## src/rtl/tt_wb_ctrl.sv

```systemverilog
// Wishbone classic responder exposing the TinyTapeout project-select chain:
// ID/CTRL/SCRATCH/STATUS registers plus a serial shifter that loads and latches the project address.
module tt_wb_ctrl #(
    parameter logic [31:0] BASE_ADDR = 32'h3000_0000,
    parameter int          ADDR_W    = 10,
    parameter int          SHIFT_DIV = 4
) (
    input  logic        wb_clk_i,
    input  logic        wb_rst_i,
    input  logic        wbs_stb_i,
    input  logic        wbs_cyc_i,
    input  logic        wbs_we_i,
    input  logic [3:0]  wbs_sel_i,
    input  logic [31:0] wbs_adr_i,
    input  logic [31:0] wbs_dat_i,
    output logic        wbs_ack_o,
    output logic [31:0] wbs_dat_o,
    output logic        ctrl_sel_dat_o,
    output logic        ctrl_sel_clk_o,
    output logic        ctrl_sel_latch_o,
    output logic        irq_o
);

    localparam logic [31:0] ID_VALUE = 32'h5454_0305;
    localparam logic [7:0]  DIV_LAST = 8'(SHIFT_DIV - 1);
    localparam logic [3:0]  MSB_IDX  = 4'(ADDR_W - 1);

    typedef enum logic [1:0] {
        IDLE  = 2'd0,
        SHIFT = 2'd1,
        LATCH = 2'd2
    } state_t;

    state_t      state_q, state_d;
    logic [3:0]  bit_q, bit_d;
    logic [7:0]  div_q, div_d;
    logic        sdat_q, sdat_d;
    logic        sclk_q, sclk_d;
    logic        latch_q, latch_d;

    logic              ack_q;
    logic [31:0]       rdata_q;
    logic              irq_q;
    logic [ADDR_W-1:0] proj_sel;
    logic              irq_en;
    logic [31:0]       scratch;
    logic [15:0]       count;
    logic              done;
    logic              ovr;

    logic        hit;
    logic        wr_hit;
    logic        busy;
    logic        latch_exit;
    logic        ctrl_wr;
    logic        start;
    logic [1:0]  reg_idx;
    logic [31:0] rd_mux;
    logic        unused_adr;

    assign reg_idx    = wbs_adr_i[3:2];
    assign unused_adr = ^wbs_adr_i[1:0];
    // ~ack_q keeps one request from being acked twice, so back-to-back strobes ack every other cycle.
    assign hit        = wbs_stb_i & wbs_cyc_i & ~ack_q & (wbs_adr_i[31:4] == BASE_ADDR[31:4]);
    assign wr_hit     = hit & wbs_we_i;
    assign busy       = (state_q != IDLE);
    assign latch_exit = (state_q == LATCH) && (div_q == DIV_LAST);
    assign ctrl_wr    = wr_hit && (reg_idx == 2'd1) && (|wbs_sel_i);
    assign start      = ctrl_wr && !busy;

    always_comb begin
        rd_mux = '0;
        case (reg_idx)
            2'd0: rd_mux = ID_VALUE;
            2'd1: rd_mux = {busy, irq_en, 30'(proj_sel)};
            2'd2: rd_mux = scratch;
            2'd3: rd_mux = {14'h0, ovr, done, count};
            default: rd_mux = '0;
        endcase
    end

    always_comb begin
        // NOTE: every variable gets its hold value first so no path through the case infers a latch.
        state_d = state_q;
        bit_d   = bit_q;
        div_d   = div_q;
        sdat_d  = sdat_q;
        sclk_d  = sclk_q;
        latch_d = latch_q;
        case (state_q)
            IDLE: begin
                if (start) begin
                    state_d = SHIFT;
                    bit_d   = MSB_IDX;
                    div_d   = '0;
                    sclk_d  = 1'b0;
                    sdat_d  = wbs_dat_i[ADDR_W-1];
                end
            end
            SHIFT: begin
                if (div_q == DIV_LAST) begin
                    div_d = '0;
                    if (!sclk_q) begin
                        sclk_d = 1'b1;
                    end else if (bit_q == 4'd0) begin
                        state_d = LATCH;
                        sclk_d  = 1'b0;
                        latch_d = 1'b1;
                    end else begin
                        bit_d  = bit_q - 4'd1;
                        sclk_d = 1'b0;
                        sdat_d = proj_sel[bit_q - 4'd1];
                    end
                end else begin
                    div_d = div_q + 8'd1;
                end
            end
            LATCH: begin
                if (div_q == DIV_LAST) begin
                    state_d = IDLE;
                    div_d   = '0;
                    latch_d = 1'b0;
                end else begin
                    div_d = div_q + 8'd1;
                end
            end
            default: state_d = IDLE;
        endcase
    end

    always_ff @(posedge wb_clk_i) begin
        // NOTE: state registers use non-blocking assignments so every flop samples pre-edge values.
        if (wb_rst_i) begin
            state_q <= IDLE;
            bit_q   <= '0;
            div_q   <= '0;
            sdat_q  <= 1'b0;
            sclk_q  <= 1'b0;
            latch_q <= 1'b0;
        end else begin
            state_q <= state_d;
            bit_q   <= bit_d;
            div_q   <= div_d;
            sdat_q  <= sdat_d;
            sclk_q  <= sclk_d;
            latch_q <= latch_d;
        end
    end

    always_ff @(posedge wb_clk_i) begin
        if (wb_rst_i) begin
            ack_q    <= 1'b0;
            rdata_q  <= '0;
            irq_q    <= 1'b0;
            proj_sel <= '0;
            irq_en   <= 1'b0;
            scratch  <= '0;
            count    <= '0;
            done     <= 1'b0;
            ovr      <= 1'b0;
        end else begin
            ack_q   <= hit;
            rdata_q <= (hit && !wbs_we_i) ? rd_mux : '0;
            irq_q   <= done & irq_en;
            if (ctrl_wr) begin
                irq_en <= wbs_dat_i[30];
                if (!busy) proj_sel <= wbs_dat_i[ADDR_W-1:0];
                else       ovr      <= 1'b1;
            end
            if (wr_hit && reg_idx == 2'd2) begin
                for (int b = 0; b < 4; b++) begin
                    if (wbs_sel_i[b]) scratch[8*b +: 8] <= wbs_dat_i[8*b +: 8];
                end
            end
            if (wr_hit && reg_idx == 2'd3 && wbs_sel_i[2]) begin
                if (wbs_dat_i[16]) done <= 1'b0;
                if (wbs_dat_i[17]) ovr  <= 1'b0;
            end
            // Placed after the W1C so a completion on the same edge keeps done set.
            if (latch_exit) begin
                done  <= 1'b1;
                count <= count + 16'd1;
            end
        end
    end

    assign wbs_ack_o        = ack_q;
    assign wbs_dat_o        = rdata_q;
    assign ctrl_sel_dat_o   = sdat_q;
    assign ctrl_sel_clk_o   = sclk_q;
    assign ctrl_sel_latch_o = latch_q;
    assign irq_o            = irq_q;

endmodule
```

## config.mk

```make
export PLATFORM = ihp-sg13g2
export DESIGN_NAME = tt_wb_ctrl
export DESIGN_NICKNAME = d
export VERILOG_FILES = /design/src/rtl/tt_wb_ctrl.sv
export SDC_FILE = /design/constraint.sdc
export NUM_CORES = 1
export LEC_CHECK = 0
export ABC_CLOCK_PERIOD_IN_PS = 2400
export BUFFER_PORTS_ARGS = -buffer_cell sg13g2_buf_2
export CAP_MARGIN = 20
export CORE_MARGIN = 22
export CORE_UTILIZATION = 58
export DETAILED_ROUTE_END_ITERATION = 12
export MAX_ROUTING_LAYER = Metal4
export PLACE_DENSITY = 0.84
export SYNTH_ARGS = -nofsm -noshare
export SYNTH_HDL_FRONTEND = slang
export SYNTH_SLANG_ARGS = --single-unit
```

## constraint.sdc

```tcl
create_clock -name wb_clk_i -period 2.4 [get_ports wb_clk_i]
set_input_delay 0.72 -clock wb_clk_i [delete_from_list [all_inputs] [get_ports wb_clk_i]]
set_output_delay 0.72 -clock wb_clk_i [all_outputs]
set_load 0.01 [all_outputs]
```

==> out/results.txt <==
Netlist cell types -> 37
Antenna Nets Post-Route -> 0
Post-layout util -> 70.85%
Cell family with most CP delay -> simple AND/OR/NAND/NOR gates
Drt first pass iters -> 4
Crit end category -> register
Reg2reg setup slack -> 0.78 ns
Post-route cell area -> 12600 um^2
Core box area -> 17780 um^2
Worst Setup Start Kind -> input port
Hold wc startpoint -> scratch[19]$_SDFFE_PP0P_
Final slew viol count -> 0
DP HPWL -> 16.52 mm
Clock sinks -> 112
H-tree Lvls -> 4
Worst Hold Depth -> 2
Mean post-synth cell area -> 17.76 um^2
Placer Congestion -> 0.6669
Number of global-route vias before repair -> 4763
CP arrival -> 2.12 ns
Setup TNS -> 0 ns
Initial antenna violation count -> 0
LEAKAGE -> 390.3 nW
Area post-placement -> 12210 um^2
Reg-to-Reg End -> count[14]$_SDFFE_PP0P_
Tot GR Track Use -> 12.14%
Largest net degree at the start of global routing -> 17
Status -> finished with violations
Crit path required time -> 2.62 ns
Unrepaired setup endpoints after global routing -> false
Initial core utilization -> 59.32%
CTS clock-pin slew for the worst setup and hold paths -> 0.04 ns
Most frequent cells in the layout -> dfrbpq_1, tiehi, buf_2
Worst hold path type -> register to register
Residual DRC count -> 0
Placed Cells incl. Taps -> 811
DIE AREA -> 31990 um^2
CP Max Fanout -> 6
Skew final -> 0.008160 ns
Filler cell count -> 810
Drt first-iter violations -> 344
CP max stage delay -> 0.31 ns
Setup violators final -> 0
Die X -> 178.9 um
Fraction of layout cells with a size suffix above 1 -> 18.84%
CTS buffer count -> 17
Postcts setup bufs -> 0
PD cells -> 284.7 nW/um^2
Critical path's slowest cell -> nand4_1
Reg2Reg Depth -> 5
Final period util -> 79.07%
Violated checks -> fanout limit
Max-fanout violation count -> 1
Cell Area, Synth -> 10550 um^2
TAP cells -> 0
Worst Path Class, Setup -> input port to register
Reg2reg start -> state_q[0]$_SDFFE_PP0P_
Die height -> 178.9 um
# port buffers -> 107
Area Overhead vs Synth -> 19.44%
Wirelength per Cell -> 24.69 um
Clock Path Buffers -> 2
CTS tree -> done
Total Wirelength -> 20.44 mm
Maximum clock frequency -> 0.5270 GHz
Worst slew pin tran -> 0.4987 ns
Grt total ovfl -> 0
Clock latency on the worst-skew pair -> 0.34 ns
Seq/Total Area, Yosys -> 52.02%
Diode count -> 0
Worst VDD drop -> 2.791 mV
Max-cap violations -> 0
YS warnings -> 1
Hold_buf cts -> 0
Global-route wire length before repair -> 31.57 mm
Slew headroom -> 80.11%
Total number of vias -> 4706
Final hold vios -> 0
Worst path bufs/invs -> 2
Root Driver -> buf_4
Post-CTS Resized -> 0
Synthesized flop and latch total -> 112
Syn Inst Count -> 594
Fin crit period -> 1.898 ns
Ports -> 110
Final net count -> 903
Min Hold Slack -> 0.2851 ns
Vias per inst -> 5.684
Hold EP -> wbs_dat_o[19]$_SDFF_PP0_
Fin cells -> 828
Crit path cell chain -> buf_2 > nor4_2 > nand4_1 > nor3_2 > nand3_1 > buf_1 > mux2_1
Cell Rows -> 35
-- sequential cells by signal, summed over array words and instances (netlist names), 2 cells and up --
signal     cells
div_q          8
bit_q          4
proj_sel      10
count         16
wbs_dat_o     32
state_q        2
scratch       32
-- worst register-to-register path, stage by stage (launching register included) --
cell,delay (ns)
dfrbpq_1,0.25
nor2b_1,0.25
nand4_1,0.50
nor4_2,0.27
nand3b_1,0.14
a21oi_1,0.10
-- worst max path at each step --
stage,start,endpoint,cells past startpoint
after global routing,wbs_adr_i[23],scratch[26]$_SDFFE_PP0P_,7
after CTS,wbs_adr_i[27],scratch[26]$_SDFFE_PP0P_,7
final,wbs_adr_i[23],scratch[26]$_SDFFE_PP0P_,7
after floorplan,wbs_adr_i[27],proj_sel[5]$_SDFFE_PP0P_,7
after detailed placement,wbs_adr_i[27],scratch[26]$_SDFFE_PP0P_,7
after global placement,wbs_adr_i[27],scratch[24]$_SDFFE_PP0P_,7
-- cell usage after synthesis (all sizes together) --
cell type,n,share of area (%)
or2,5,0.43
or4,2,0.28
tiehi,1,0.069
nor4,23,3.4
and4,3,0.41
nand2b,6,0.52
nor3,26,2.5
xnor2,15,2.1
nand3,14,1.2
and3,6,0.72
a22oi,10,1.0
a21oi,38,3.6
nand4,11,1.1
inv,26,1.3
nor2,55,3.8
nor2b,70,6.1
a221oi,9,1.2
dfrbpq,112,52
buf,49,4.6
and2,14,1.2
nand3b,2,0.24
a21o,2,0.24
or3,1,0.12
xor2,5,0.69
mux4,1,0.36
nand2,39,3.0
o21ai,8,0.69
mux2,41,7.1
-- final cells by class --
type / instances / area, um^2 / share of cell area (%)
clock buffer: 17 / 391.9 / 3.111
inverter: 26 / 141.5 / 1.123
multi-input combinational: 406 / 4429 / 35.16
sequential: 112 / 5487 / 43.55
tie: 112 / 812.9 / 6.453
timing repair buffer: 155 / 1335 / 10.60
-- logic make-up (layout without fill, tap and decap cells) --
kind of cell | count (synthesis) | after routing | synth area share, %
simple gates | 277 | 277 | 25.05
mux | 42 | 42 | 7.415
compound gates | 67 | 67 | 6.775
xor+xnor | 20 | 20 | 2.753
flops | 112 | 112 | 52.02
buf+inv | 75 | 198 | 5.918
other cells | 1 | 112 | 0.06881
-- metrics by stage --
stage	setup WS [ns]	power, mW
floorplan	0.6761	2.619
finish	0.5023	3.587
global route	0.3790	3.674
CTS	0.5196	3.597
detailed placement	0.1689	2.679
global placement	0.2579	2.676
-- report_power, final --
part	switching [mW]	total (mW)	internal, mW
clock	0.428	0.932	0.503
combinational	0.0784	0.135	0.0564
sequential	0.0000000000472	2.52	2.52
total	0.506	3.59	3.08
-- metal layers --
| layer | wire length [um] | track usage, % | part of all wire, % |
|---|---|---|---|
| Metal2 | 11480 | 23.66 | 56 |
| Metal3 | 8431 | 12.55 | 41 |
| Metal4 | 529 | 0.1012 | 2.6 |
| Metal5 | 0 | - | 0 |
Note: power is estimated with default switching activity, not from simulation.
